`src/rtl/calendar_pkg.sv`:
```
// Shared widths, month constants and Gregorian month-length helpers for the
// calendar stage.
package calendar_pkg;
  localparam int DAY_W   = 8;
  localparam int MONTH_W = 8;
  localparam int YEAR_W  = 16;

  localparam logic [MONTH_W-1:0] JAN = 8'd1;
  localparam logic [MONTH_W-1:0] FEB = 8'd2;
  localparam logic [MONTH_W-1:0] MAR = 8'd3;
  localparam logic [MONTH_W-1:0] APR = 8'd4;
  localparam logic [MONTH_W-1:0] MAY = 8'd5;
  localparam logic [MONTH_W-1:0] JUN = 8'd6;
  localparam logic [MONTH_W-1:0] JUL = 8'd7;
  localparam logic [MONTH_W-1:0] AUG = 8'd8;
  localparam logic [MONTH_W-1:0] SEP = 8'd9;
  localparam logic [MONTH_W-1:0] OCT = 8'd10;
  localparam logic [MONTH_W-1:0] NOV = 8'd11;
  localparam logic [MONTH_W-1:0] DEC = 8'd12;

  typedef struct packed {
    logic [YEAR_W-1:0]  year;
    logic [MONTH_W-1:0] month;
    logic [DAY_W-1:0]   day;
  } date_t;

  // 400 = 16*25, so once divisible by 100 a 16-divisibility check is enough.
  function automatic logic is_leap(input logic [YEAR_W-1:0] year);
    logic div4, div16, div100;
    div4   = (year[1:0] == 2'b00);
    div16  = (year[3:0] == 4'h0);
    div100 = ((year % 16'd100) == 16'd0);
    return div4 && (!div100 || div16);
  endfunction

  function automatic logic [DAY_W-1:0] days_in_month(input logic [MONTH_W-1:0] month,
                                                     input logic leap);
    case (month)
      FEB:                days_in_month = leap ? 8'd29 : 8'd28;
      APR, JUN, SEP, NOV: days_in_month = 8'd30;
      default:            days_in_month = 8'd31;
    endcase
  endfunction
endpackage

```
`src/rtl/calendar_month_length.sv`:
```
// Days in a given month of a given year (combinational).
module month_length
  import calendar_pkg::*;
(
  input  logic [MONTH_W-1:0] month,
  input  logic [YEAR_W-1:0]  year,
  output logic [DAY_W-1:0]   dim
);
  assign dim = days_in_month(month, is_leap(year));
endmodule

```
`src/rtl/calendar.sv`:
```
// Day/month/year keeper: end-of-day rollover plus set buttons, one action per
// 1 Hz tick, with day clamping when month or year changes under it.
module calendar
  import calendar_pkg::*;
#(
  parameter int DEFAULT_DAY   = 1,
  parameter int DEFAULT_MONTH = 1,
  parameter int DEFAULT_YEAR  = 2000,
  parameter int MIN_YEAR      = 2000,
  parameter int MAX_YEAR      = 2099
) (
  input  logic         clk,
  input  logic         reset,
  input  logic         tick_1Hz,
  input  logic         end_of_day,
  input  logic         inc_day,
  input  logic         inc_month,
  input  logic         inc_year,
  output logic [7:0]   day,
  output logic [7:0]   month,
  output logic [15:0]  year,
  output logic         end_of_year
);
  localparam logic [YEAR_W-1:0]  MIN_Y = YEAR_W'(MIN_YEAR);
  localparam logic [YEAR_W-1:0]  MAX_Y = YEAR_W'(MAX_YEAR);
  localparam date_t RST_DATE = '{year:  YEAR_W'(DEFAULT_YEAR),
                                 month: MONTH_W'(DEFAULT_MONTH),
                                 day:   DAY_W'(DEFAULT_DAY)};

  date_t              date_q, date_d;
  logic [YEAR_W-1:0]  year_inc, clamp_year;
  logic [MONTH_W-1:0] month_inc, clamp_month;
  logic [DAY_W-1:0]   dim, clamp_dim, clamp_day;

  assign year_inc  = (date_q.year >= MAX_Y) ? MIN_Y : date_q.year + 16'd1;
  assign month_inc = (date_q.month >= DEC) ? JAN : date_q.month + 8'd1;

  // Second length lookup sees the date the set button is about to produce.
  assign clamp_year  = inc_year ? year_inc : date_q.year;
  assign clamp_month = inc_year ? date_q.month : month_inc;
  assign clamp_day   = (date_q.day > clamp_dim) ? clamp_dim : date_q.day;

  month_length u_cur_len (.month(date_q.month), .year(date_q.year), .dim(dim));
  month_length u_nxt_len (.month(clamp_month), .year(clamp_year), .dim(clamp_dim));

  always_comb begin
    date_d = date_q;
    if (end_of_day) begin
      if (date_q.day < dim) begin
        date_d.day = date_q.day + 8'd1;
      end else begin
        date_d.day = 8'd1;
        if (date_q.month >= DEC) begin
          date_d.month = JAN;
          date_d.year  = year_inc;
        end else begin
          date_d.month = date_q.month + 8'd1;
        end
      end
    end else if (inc_year) begin
      date_d.year = year_inc;
      date_d.day  = clamp_day;
    end else if (inc_month) begin
      date_d.month = month_inc;
      date_d.day   = clamp_day;
    end else if (inc_day) begin
      date_d.day = (date_q.day >= dim) ? 8'd1 : date_q.day + 8'd1;
    end
  end

  always_ff @(posedge clk or posedge reset) begin
    if (reset)         date_q <= RST_DATE;
    else if (tick_1Hz) date_q <= date_d;
  end

  assign day         = date_q.day;
  assign month       = date_q.month;
  assign year        = date_q.year;
  assign end_of_year = end_of_day && (date_q.month == DEC) && (date_q.day == 8'd31);
endmodule
```
`config.mk`:
```
export PLATFORM = ihp-sg13g2
export DESIGN_NAME = calendar
export DESIGN_NICKNAME = d
export VERILOG_FILES = /design/src/rtl/calendar_pkg.sv /design/src/rtl/calendar_month_length.sv /design/src/rtl/calendar.sv
export SDC_FILE = /design/constraint.sdc
export NUM_CORES = 1
export LEC_CHECK = 0
export BUFFER_PORTS_ARGS = -buffer_cell sg13g2_buf_2
export CAP_MARGIN = 20
export CORE_AREA = 24 24 160 176
export CTS_CLUSTER_DIAMETER = 80
export DETAILED_ROUTE_END_ITERATION = 7
export DIE_AREA = 0 0 184 200
export PLACE_DENSITY = 0.66
export SLEW_MARGIN = 20
export SYNTH_ARGS = -nofsm -noshare
export SYNTH_HDL_FRONTEND = slang
export SYNTH_SLANG_ARGS = --single-unit
```
`constraint.sdc`:
```
create_clock -name clk -period 8.48 [get_ports clk]
set_input_delay 0.424 -clock clk [delete_from_list [all_inputs] [get_ports clk]]
set_output_delay 0.424 -clock clk [all_outputs]
set_load 0.02 [all_outputs]
```
==> results of run 1 <==
## cell usage in the layout, fill, tap and decap left out, types with 2 or more instances in the layout
cell and n:
sg13g2_mux2_1 13, sg13g2_nand2b_1 27, sg13g2_nor3_1 42, sg13g2_a21oi_2 8
sg13g2_or2_1 15, sg13g2_a21o_1 30, sg13g2_a221oi_1 42, sg13g2_and2_1 48
sg13g2_dfrbpq_1 25, sg13g2_and4_1 7, sg13g2_nor4_1 8, sg13g2_nand2_1 78
sg13g2_and3_1 15, sg13g2_nor4_2 8, sg13g2_xor2_1 2, sg13g2_xnor2_1 3
sg13g2_nor3_2 2, sg13g2_nor2b_1 24, sg13g2_tielo 7, sg13g2_buf_8 5
sg13g2_or4_1 9, sg13g2_nand3_1 40, sg13g2_inv_1 40, sg13g2_o21ai_1 104
sg13g2_a21oi_1 58, sg13g2_a22oi_1 34, sg13g2_nor2_1 88, sg13g2_nand4_1 14
sg13g2_buf_1 52, sg13g2_or3_1 13, sg13g2_buf_2 32, sg13g2_nand3b_1 9
## registers in the layout, summed over array words and instances, names as in the netlist
signal	flops
year	16
month	4
day	5
## routing by layer
metal   share of wire (%)  wire, microns
Metal4                4.7           1010
Metal2                 52          11200
Metal5              0.070             15
Metal3                 43           9160
## kinds of logic after synthesis
logic type      after synthesis  share of synthesized area [%]
flops                        25                           12.4
compound gates              276                           29.7
xor+xnor                      5                          0.733
mux                          14                           2.58
other cells                   1                         0.0733
simple gates                449                           42.0
buf+inv                     143                           12.5
## layout make-up
| class | count | area [sq um] |
|---|---|---|
| clock inverters | 3 | 16.3 |
| clock buffers | 5 | 118 |
| inverters | 38 | 209 |
| repair buffers | 84 | 668 |
| multi-input cells | 744 | 7430 |
| flip-flops and latches | 25 | 1220 |
| tie cells | 7 | 50.8 |
| fillers | 1298 | 10300 |
## how the worst max path moves through the flow
stage                         startpoint                   end  slack (ns)  depth (start not counted)
floorplan            year[2]$_DFFE_PP0P_    day[0]$_DFFE_PP1P_        4.45                         29
global placement    year[14]$_DFFE_PP0P_  month[3]$_DFFE_PP0P_        3.43                         24
detailed placement  year[14]$_DFFE_PP0P_  month[2]$_DFFE_PP0P_        3.34                         24
CTS                 year[14]$_DFFE_PP0P_  month[2]$_DFFE_PP0P_        3.30                         24
global route        year[14]$_DFFE_PP0P_  month[2]$_DFFE_PP0P_        2.71                         23
finish              year[11]$_DFFE_PP0P_  month[2]$_DFFE_PP0P_        3.23                         25
## power by group through the flow
| stage | Sequential, mW | Combinational, mW | Clock [mW] |
|---|---|---|---|
| finish | 0.212 | 0.249 | 0.0761 |
| global route | 0.215 | 0.276 | 0.0816 |
| CTS | 0.212 | 0.248 | 0.0767 |
| detailed placement | 0.214 | 0.246 | 0 |
| global placement | 0.213 | 0.245 | 0 |
| floorplan | 0.212 | 0.204 | 0 |
## critical path: stages, from the launching register on
cell	delay [ns]
sg13g2_dfrbpq_1	0.18
sg13g2_buf_1	0.14
sg13g2_buf_1	0.17
sg13g2_nor2_1	0.21
sg13g2_nand2_1	0.16
sg13g2_a221oi_1	0.20
sg13g2_buf_1	0.20
sg13g2_o21ai_1	0.13
sg13g2_a221oi_1	0.26
sg13g2_nor4_2	0.11
sg13g2_o21ai_1	0.24
sg13g2_nand4_1	0.27
sg13g2_a221oi_1	0.36
sg13g2_buf_1	0.23
sg13g2_nand2_1	0.08
sg13g2_a221oi_1	0.37
sg13g2_inv_2	0.15
sg13g2_o21ai_1	0.12
sg13g2_a221oi_1	0.26
sg13g2_or3_1	0.20
sg13g2_and3_1	0.09
sg13g2_a21o_1	0.11
sg13g2_a221oi_1	0.31
sg13g2_a22oi_1	0.32
sg13g2_or2_1	0.18
sg13g2_o21ai_1	0.08
==> qor.txt, run 1 <==
==========================================================================================
Non-Filler Instances                                                                   906
Post-Syn Area                                                                   9910 sq um
Sort of element at the start of the critical path                                flip-flop
Initial antenna violation count                                                          0
Cell Rows                                                                               39
Number of pins with negative max-slew slack in the final report                          0
Die width                                                                      184 microns
Largest area contributor in the netlist                                       sg13g2_dfrbpq_1
Min-Delay Path Depth                                                                     2
Yosys synthesis warning count                                                            1
Antenna diode instance count                                                             0
Pre-Repair DR Iteration Count                                                            6
Final cell area excluding filler cells                                          9720 sq um
Number of buffers added to fix hold violations after cts                                 0
Top-Level Pins                                                                          40
Overall Global Routing Usage                                                         7.76%
Number of post-CTS setup repair buffers                                                  0
Leakage Power                                                                       664 nW
Run status                                                                    finished, final reports clean
Fraction of power consumed by sequential logic                                       39.5%
GRT Max-Usage Layer                                                                 Metal2
Start point of the worst hold path                                            year[9]$_DFFE_PP1P_
Count of nets after finishing                                                          912
Residual overflow from global routing                                                    0
Hold EP                                                                       year[9]$_DFFE_PP1P_
Die area                                                                      36,800 sq um
Die outline height                                                             200 microns
Layout Area Growth over Synthesis                                                   -1.90%
Crit path capture type                                                           flip-flop
Relative contribution of the clock network to total power                            14.2%
Post-synthesis cell count                                                              913
I/O Buffers                                                                             32
Cell total after placement                                                             898
Portion of the clock cycle consumed by the worst path in the final layout            61.9%
Largest net degree at the start of global routing                                        9
CTS resizes                                                                              0
Most instantiated library cell after synthesis                                sg13g2_o21ai_1
Number of remaining DRC errors                                                           0
Time the final worst path needs with I/O delays and setup                          5.25 ns
Worst Setup Slack, final                                                           3.23 ns
Total clock buffers created by CTS                                                       5
Root buffer cell                                                              sg13g2_buf_8
Required @ worst endpoint                                                          8.50 ns
Cell variety after synth                                                                37
Fmax                                                                             0.191 GHz
Dominant register cell in the synthesized netlist                             sg13g2_dfrbpq_1
Number of max-fanout violations in the final report                                      0
Worst min-delay path category                                                 flip-flop to flip-flop
Setup repair after global routing missed its margin                                     no
Transition time at the pin with the least slew margin                             0.517 ns
Main area contributors after synthesis                                        sg13g2_dfrbpq_1 12%, sg13g2_o21ai_1 9.5%, sg13g2_nor2_1 6.4%
Via count of the first global-routing pass                                           6,023
Net load switching power                                                          0.206 mW
# Taps                                                                                   0
Share of layout cells above drive strength 1                                         6.51%
Final weighted congestion in routability-driven placement                            0.524
Metal3 routing resource usage after global routing                                   11.3%
Metal2 Usage GRT                                                                     20.6%
Highest ir drop seen on vdd                                                      0.00244 V
Final hold slack                                                                  0.305 ns
Worst setup path category                                                     flip-flop to flip-flop
Final core area utilization                                                          48.5%
Minimum setup slack among reg-to-reg paths                                         3.23 ns
Share of Yosys cell area claimed by the top area cell type                           12.4%
Global-route wire length before repair                                        35,500 microns
Endpoints failing setup                                                                  0
Cell depth of the worst flop-to-flop path                                               25
Power density normalized to cell area                                         55.3 nW/um^2
DP Wirelength                                                                 17,200 microns
Final-report hold violation count                                                        0
Fraction of the yosys area taken by sequential cells                                 12.4%
Synthesized flop and latch total                                                        25
Violation count after the first detailed-routing iteration                             515
Mean instance size in the synthesized netlist                                   10.9 sq um
Sw Share                                                                             38.4%
Data arrival at the endpoint of the critical path                                  5.26 ns
Metal4 GRT Util                                                                     0.209%
Routed wirelength normalized by instance count                                23.7 microns
Placeable core region                                                         20,000 sq um
Total cell area at the placement stage                                          9580 sq um
Max Root-Sink Buffers                                                                    2
Number of nets still failing antenna checks after routing                                0
Number of max-capacitance violations reported                                            0
Num Clock Sinks                                                                         25
Clock tree from TritonCTS                                                            built
Number of vias per cell after detailed routing                                        7.06
Clock latency on the worst-skew pair                                               0.14 ns
Vias                                                                                 6,393
Crit Reg-Reg Endpoint                                                         month[2]$_DFFE_PP0P_
Starting utilization of the core area                                                49.5%
Tightest slew margin relative to the limit                                           79.4%
Cell-internal power                                                               0.330 mW
# H-tree levels                                                                          2
Most instantiated cells after synthesis                                       104 x sg13g2_o21ai_1, 88 x sg13g2_nor2_1, 78 x sg13g2_nand2_1, 58 x sg13g2_a21oi_1, 48 x sg13g2_and2_1
Setup TNS                                                                             0 ns
Critical register-to-register path startpoint                                 year[11]$_DFFE_PP0P_
Clock skew                                                                     0.000748 ns
Largest fanout on the critical path                                                      8
Total power                                                                       0.537 mW
Clock edge transition at the registers on the reported setup and hold paths        0.03 ns
Power share of the combinational group                                               46.4%
Final Routed Wirelength                                                       21,400 microns
Post-Place Setup Slack                                                             3.34 ns
==========================================================================================
No activity file was read; power rests on OpenSTA's default activity.
==> run 2, diff against run 1 <==
==> constraint.sdc (replaced) <==
create_clock -name clk -period 5 [get_ports clk]
set_input_delay 0.25 -clock clk [delete_from_list [all_inputs] [get_ports clk]]
set_output_delay 0.25 -clock clk [all_outputs]
set_load 0.02 [all_outputs]
==> run 2 against run 1 <==
Against the previous run: hold slack lost 0.0062 ns; fmax grew 13%; sequential share of layout area shrank 0.24 points; routed wire length grew 1.8%; global-route usage is essentially flat; highest routed layer unchanged; critical endpoint is now day[0]$_DFFE_PP1P_; via count grew 0.74%; register-to-register slack lost 2.9 ns; flip-flop and latch count is the same; non-clock buffer count grew 24; die area is the same; sequential power grew 70%; setup slack lost 2.9 ns; critical path type unchanged.
==> qor.txt, run 2 (synthesized netlist as in run 1, its figures left out) <==
==========================================================================================
Slowest stage cell, crit path                                                 sg13g2_mux2_1
Die width                                                                      184 microns   unchanged
Final weighted congestion in routability-driven placement                            0.501   -4.4%
Final hold slack                                                                  0.299 ns   -0.00621 ns
Multi-input gate area in the final layout                                       7440 sq um   +0.12%
Starting utilization of the core area                                                49.5%   unchanged
Time the final worst path needs with I/O delays and setup                          4.63 ns   -0.614 ns
Power density normalized to cell area                                         92.3 nW/um^2   +67%
Clock tree from TritonCTS                                                            built
Highest ir drop seen on vdd                                                      0.00454 V   +86%
Largest net degree at the start of global routing                                        9   unchanged
Data arrival at the endpoint of the critical path                                  4.66 ns   -0.60 ns
Post-Place Setup Slack                                                            0.255 ns   -3.08 ns
Num Clock Sinks                                                                         25   unchanged
Die area                                                                      36,800 sq um   unchanged
Transition time at the pin with the least slew margin                             0.375 ns   -0.141 ns
Crit path capture type                                                           flip-flop
Number of max-capacitance violations reported                                            0   unchanged
Required @ worst endpoint                                                          5.03 ns   -3.47 ns
Number of remaining DRC errors                                                           0   unchanged
Placeable core region                                                         20,000 sq um   unchanged
Number of max-fanout violations in the final report                                      0   unchanged
Most frequent cells in the layout                                             104 x sg13g2_o21ai_1, 87 x sg13g2_nor2_1, 78 x sg13g2_nand2_1
Routed wirelength normalized by instance count                                23.5 microns   -0.80%
Endpoints failing setup                                                                  0   unchanged
Via count of the first global-routing pass                                           6,064   +0.68%
Worst Setup Slack, final                                                          0.365 ns   -2.87 ns
Antenna diode instance count                                                             0   unchanged
Run status                                                                    finished, final reports clean
Initial antenna violation count                                                          0   unchanged
Overall Global Routing Usage                                                         7.76%   about the same
Pre-Repair DR Iteration Count                                                            4   -2
Die outline height                                                             200 microns   unchanged
Residual overflow from global routing                                                    0   unchanged
Total clock buffers created by CTS                                                       5   unchanged
I/O Buffers                                                                             32   unchanged
Cell Rows                                                                               39   unchanged
Vias                                                                                 6,440   +0.74%
Clock skew                                                                      0.00304 ns   +0.00229 ns
Worst min-delay path category                                                 flip-flop to flip-flop
Number of pins with negative max-slew slack in the final report                          0   unchanged
Fmax                                                                             0.216 GHz   +13%
Layout Area Growth over Synthesis                                                  0.0183%
Largest fanout on the critical path                                                      8   unchanged
Cells traversed along the worst timing path                                   buf_1 > nor2_2 > nand2_1 > a221oi_1 > buf_1 > or2_1 > and3_1 > a221oi_1 > a221oi_1 > a21oi_1 > mux2_2 > a22oi_1 > mux2_1 > nor3_2 > nand4_1 > a22oi_1 > buf_1 > mux2_1 > nand4_1 > a21oi_1 > nor4_2 > o21ai_1 > a221oi_1 > a21o_1
# H-tree levels                                                                          2   unchanged
Violation count after the first detailed-routing iteration                             581   +13%
Flip-flop count of the largest register, all copies and words added                     16   unchanged
Share of layout cells above drive strength 1                                         6.99%   +0.48 points
Tightest slew margin relative to the limit                                           85.0%   +5.6 points
Root buffer cell                                                              sg13g2_buf_8
Clock latency on the worst-skew pair                                               0.14 ns   about the same
Final-report hold violation count                                                        0   unchanged
Final Routed Wirelength                                                       21,800 microns   +1.8%
# Taps                                                                                   0   unchanged
Non-Filler Instances                                                                   930   +2.6%
Largest incremental delay on the critical path                                     0.27 ns   -0.10 ns
Clock edge transition at the registers on the reported setup and hold paths        0.03 ns   about the same
Number of vias per cell after detailed routing                                        6.92   -1.9%
Leakage Power                                                                       651 nW   -2.0%
Total area of sequential cells                                                  1220 sq um   unchanged
Portion of the clock cycle consumed by the worst path in the final layout            92.7%   +31 points
Global-route wire length before repair                                        35,500 microns   -0.16%
Cell total after placement                                                             909   +1.2%
Crit-path most repeated cell                                                  sg13g2_a221oi_1
Number of nets still failing antenna checks after routing                                0   unchanged
Commonest non-fill, non-tap cell in the layout                                sg13g2_o21ai_1
Top-Level Pins                                                                          40   unchanged
DP Wirelength                                                                 17,500 microns   +1.3%
Number of buffers added to fix hold violations after cts                                 0   unchanged
Number of fill cells                                                                 1,320   +1.7%
Worst setup path category                                                     flip-flop to flip-flop
Max Root-Sink Buffers                                                                    2   unchanged
Sort of element at the start of the critical path                                flip-flop
Count of nets after finishing                                                          936   +2.6%
==========================================================================================
run 2: cell count changes in the layout (fill, tap and decap cells not counted), sizes merged:
cell | before | now
buf | 89 | 113
run 2: repair_timing:
action	4_1_cts	5_1_grt
resized for setup	0	2
setup endpoints to repair	0	7
setup buffers	0	13
run 2: layer usage:
metal	wire length, microns	GRT usage (%)
Metal5	5	0
Metal4	929	0.123
Metal3	9360	11.6
Metal2	11500	20.3
run 2: final timing paths:
check | start | to | slack, ns | depth (start not counted)
max | year[12]$_DFFE_PP0P_ | day[0]$_DFFE_PP1P_ | 0.37 | 24
min reg2reg | year[13]$_DFFE_PP0P_ | year[13]$_DFFE_PP0P_ | 0.30 | 1
min in group asynchronous | reset | day[2]$_DFFE_PP0P_ | 0.48 | 2
max reg2reg | year[12]$_DFFE_PP0P_ | day[0]$_DFFE_PP1P_ | 0.37 | 24
max in group asynchronous | reset | year[14]$_DFFE_PP0P_ | 3.80 | 5
min | year[13]$_DFFE_PP0P_ | year[13]$_DFFE_PP0P_ | 0.30 | 1
run 2: area by class of cell:
type	count	share of cell area, %
Clock inverter	3	0.165
Sequential cell	25	12.4
Multi-Input combinational cell	744	75.1
Inverter	38	2.11
Tie cell	7	0.513
Clock buffer	5	1.19
Timing Repair Buffer	108	8.57
run 2: report_power, final:
group          internal [mW]  switching [mW]  total (mW)
clock                 0.0757          0.0526       0.129
sequential             0.326          0.0357       0.361
combinational          0.164           0.260       0.424
total                  0.565           0.348       0.914
run 2: stage by stage:
step           area, sq um  total power, mW  util (%)  TNS, ns
3_5_place_dp          9660            0.779      48.3        0
6_report              9910            0.914      49.5        0
3_3_place_gp          9660            0.778      48.3        0
5_1_grt               9910            0.974      49.5  -0.0534
4_1_cts               9800            0.908      48.9        0
2_1_floorplan         9950            0.706         -        0
run 2: worst max-delay path: cells and delay by family (launching register included):
family	cells	cell delay [ns]
compound gates	10	1.62
buf+inv	3	0.60
flops	1	0.24
mux	3	0.72
simple gates	8	1.35
==> run 3, diff against run 2 <==
--- a/config.mk
+++ b/config.mk
@@ -5,7 +5,7 @@
 export SDC_FILE = /design/constraint.sdc
 export NUM_CORES = 1
 export LEC_CHECK = 0
-export BUFFER_PORTS_ARGS = -buffer_cell sg13g2_buf_2
+export BUFFER_PORTS_ARGS = -buffer_cell sg13g2_buf_4
 export CAP_MARGIN = 20
 export CORE_AREA = 24 24 160 176
 export CTS_CLUSTER_DIAMETER = 80
==> run 3 against run 2 <==
Against the previous run: combinational power is 5.2% higher; critical path type unchanged; setup slack lost 0.082 ns; core utilization increased by 0.93 points; non-clock buffer count grew 2; fmax shrank 1.7%; via count rose by 1.1%.
==> qor.txt, run 3 (synthesized netlist as in run 1, its figures left out) <==
==========================================================================================
Violation count after the first detailed-routing iteration                             538   -7.4%
Crit path capture type                                                           flip-flop
Fmax                                                                             0.212 GHz   -1.7%
Net load switching power                                                          0.356 mW   +2.1%
Fraction of power consumed by sequential logic                                       38.8%   -0.7 points
Num Clock Sinks                                                                         25   unchanged
Initial antenna violation count                                                          0   unchanged
Relative contribution of the clock network to total power                            13.8%   -0.3 points
Clock edge transition at the registers on the reported setup and hold paths        0.03 ns   about the same
Global-route wire length before repair                                        36,100 microns   +1.9%
Placeable core region                                                         20,000 sq um   unchanged
Final Routed Wirelength                                                       22,300 microns   +2.3%
Die width                                                                      184 microns   unchanged
Clock tree from TritonCTS                                                            built
Sort of element at the start of the critical path                                flip-flop
Final weighted congestion in routability-driven placement                            0.509   +1.5%
Largest net degree at the start of global routing                                        9   unchanged
Flip-flop count of the largest register, all copies and words added                     16   unchanged
Die outline height                                                             200 microns   unchanged
Number of max-capacitance violations reported                                            0   unchanged
Count of nets after finishing                                                          938   +0.21%
Cell depth of the worst flop-to-flop path                                               28   +17%
Leakage Power                                                                       638 nW   -2.0%
Share of layout cells above drive strength 1                                         7.19%   +0.20 points
Worst setup path category                                                     flip-flop to flip-flop
Data arrival at the endpoint of the critical path                                  4.73 ns   +0.07 ns
Portion of the clock cycle consumed by the worst path in the final layout            94.3%   +1.6 points
Highest ir drop seen on vdd                                                      0.00292 V   -36%
Number of remaining DRC errors                                                           0   unchanged
Cell Rows                                                                               39   unchanged
Number of nets still failing antenna checks after routing                                0   unchanged
Largest incremental delay on the critical path                                     0.31 ns   +0.04 ns
Clock skew                                                                      0.00491 ns   +0.00187 ns
Power share of the combinational group                                               47.5%   +1.1 points
Largest fanout on the critical path                                                      8   unchanged
I/O Buffers                                                                             32   unchanged
Worst min-delay path category                                                 flip-flop to flip-flop
Max Root-Sink Buffers                                                                    2   unchanged
Total clock buffers created by CTS                                                       5   unchanged
Slowest stage cell, crit path                                                 sg13g2_a221oi_1
CTS resizes                                                                              0   unchanged
Clock latency on the worst-skew pair                                               0.15 ns   about the same
Pre-Repair DR Iteration Count                                                            5   +1
Top-Level Pins                                                                          40   unchanged
Commonest non-fill, non-tap cell in the layout                                sg13g2_o21ai_1
Cell-internal power                                                               0.583 mW   +3.1%
Time the final worst path needs with I/O delays and setup                          4.72 ns   +0.0815 ns
Routed wirelength normalized by instance count                                24.0 microns   +2.1%
Die area                                                                      36,800 sq um   unchanged
# Taps                                                                                   0   unchanged
Most frequent cells in the layout                                             104 x sg13g2_o21ai_1, 88 x sg13g2_nor2_1, 78 x sg13g2_nand2_1
Post-Place Setup Slack                                                            0.206 ns   -0.0489 ns
Root buffer cell                                                              sg13g2_buf_8
Number of vias per cell after detailed routing                                        6.98   +0.84%
Overall Global Routing Usage                                                         7.93%   +0.17 points
Worst Setup Slack, final                                                          0.284 ns   -0.0815 ns
Non-Filler Instances                                                                   932   +0.22%
Number of max-fanout violations in the final report                                      0   unchanged
Starting utilization of the core area                                                49.5%   unchanged
Required @ worst endpoint                                                          5.01 ns   -0.02 ns
Cell total after placement                                                             905   -0.44%
DP Wirelength                                                                 17,900 microns   +2.7%
Number of pins with negative max-slew slack in the final report                          0   unchanged
Endpoints failing setup                                                                  0   unchanged
Final-report hold violation count                                                        0   unchanged
Vias                                                                                 6,508   +1.1%
Layout Area Growth over Synthesis                                                    1.90%
Transition time at the pin with the least slew margin                             0.369 ns   -0.00659 ns
Via count of the first global-routing pass                                           6,090   +0.43%
Residual overflow from global routing                                                    0   unchanged
Tightest slew margin relative to the limit                                           85.3%   +0.26 points
Min-Delay Path Depth                                                                     2   +1
Sw Share                                                                             37.9%   -0.22 points
Antenna diode instance count                                                             0   unchanged
Run status                                                                    finished, final reports clean
Power density normalized to cell area                                         93.1 nW/um^2   +0.84%
# H-tree levels                                                                          2   unchanged
==========================================================================================
run 3: cell types whose count changed in the layout (fill, tap and decap cells not counted), sizes merged:
cell	before	now
buf	113	115
run 3: through the flow:
| step | util [%] | total power, mW | cell area, sq um | TNS (ns) | hold WS, ns |
|---|---|---|---|---|---|
| CTS | 49.7 | 0.929 | 9940 | 0 | 0.332 |
| floorplan | - | 0.706 | 9950 | 0 | 0.341 |
| finish | 50.4 | 0.939 | 10100 | 0 | 0.330 |
| global placement | 49.0 | 0.798 | 9810 | 0 | 0.320 |
| global route | 50.4 | 0.999 | 10100 | -0.230 | 0.352 |
| detailed placement | 49.0 | 0.799 | 9810 | 0 | 0.322 |
run 3: layout make-up:
type,instances,area (sq um)
clock inverter,3,16.3
tie,7,50.8
timing repair buffer,110,1050
sequential,25,1220
inverter,38,209
multi-input combinational,744,7430
fill,1324,9930
clock buffer,5,118
run 3: final timing paths:
kind	startpoint	endpoint	slack [ns]
setup / recovery	year[14]$_DFFE_PP0P_	month[2]$_DFFE_PP0P_	0.28
hold / removal	day[3]$_DFFE_PP0P_	day[3]$_DFFE_PP0P_	0.33
setup reg to reg	year[14]$_DFFE_PP0P_	month[2]$_DFFE_PP0P_	0.28
hold reg to reg	day[3]$_DFFE_PP0P_	day[3]$_DFFE_PP0P_	0.33
max in group asynchronous	reset	year[12]$_DFFE_PP0P_	4.30
min in group asynchronous	reset	day[0]$_DFFE_PP1P_	0.39
run 3: worst max-delay path: cells and delay by family (launching register included):
family                 cells  cell delay [ns]
DFF                        1             0.21
buffers and inverters      7             1.01
and+or+nand+nor            8             1.52
AOI/OAI and AO/OA         13             1.83
run 3: power groups by stage:
stage / Combinational [mW] / Sequential [mW] / Clock (mW)
2_1_floorplan: 0.345 / 0.360 / 0
3_3_place_gp: 0.432 / 0.366 / 0
3_5_place_dp: 0.432 / 0.367 / 0
4_1_cts: 0.434 / 0.364 / 0.131
5_1_grt: 0.490 / 0.370 / 0.140
6_report: 0.446 / 0.364 / 0.129
run 3: repair_timing:
| action | in CTS | in global routing |
|---|---|---|
| setup buffers | 0 | 19 |
| hold buffers | 0 | 0 |
| setup endpoints to repair | 0 | 9 |
| endpoints found under the hold margin | 0 | 0 |
run 3: layer usage:
layer | part of all wire [%] | routed length (microns) | global-route usage, %
Metal4 | 4.2 | 930 | 0.0123
Metal2 | 53 | 11800 | 20.8
Metal3 | 43 | 9550 | 12.0
Metal5 | 0.076 | 17 | 0
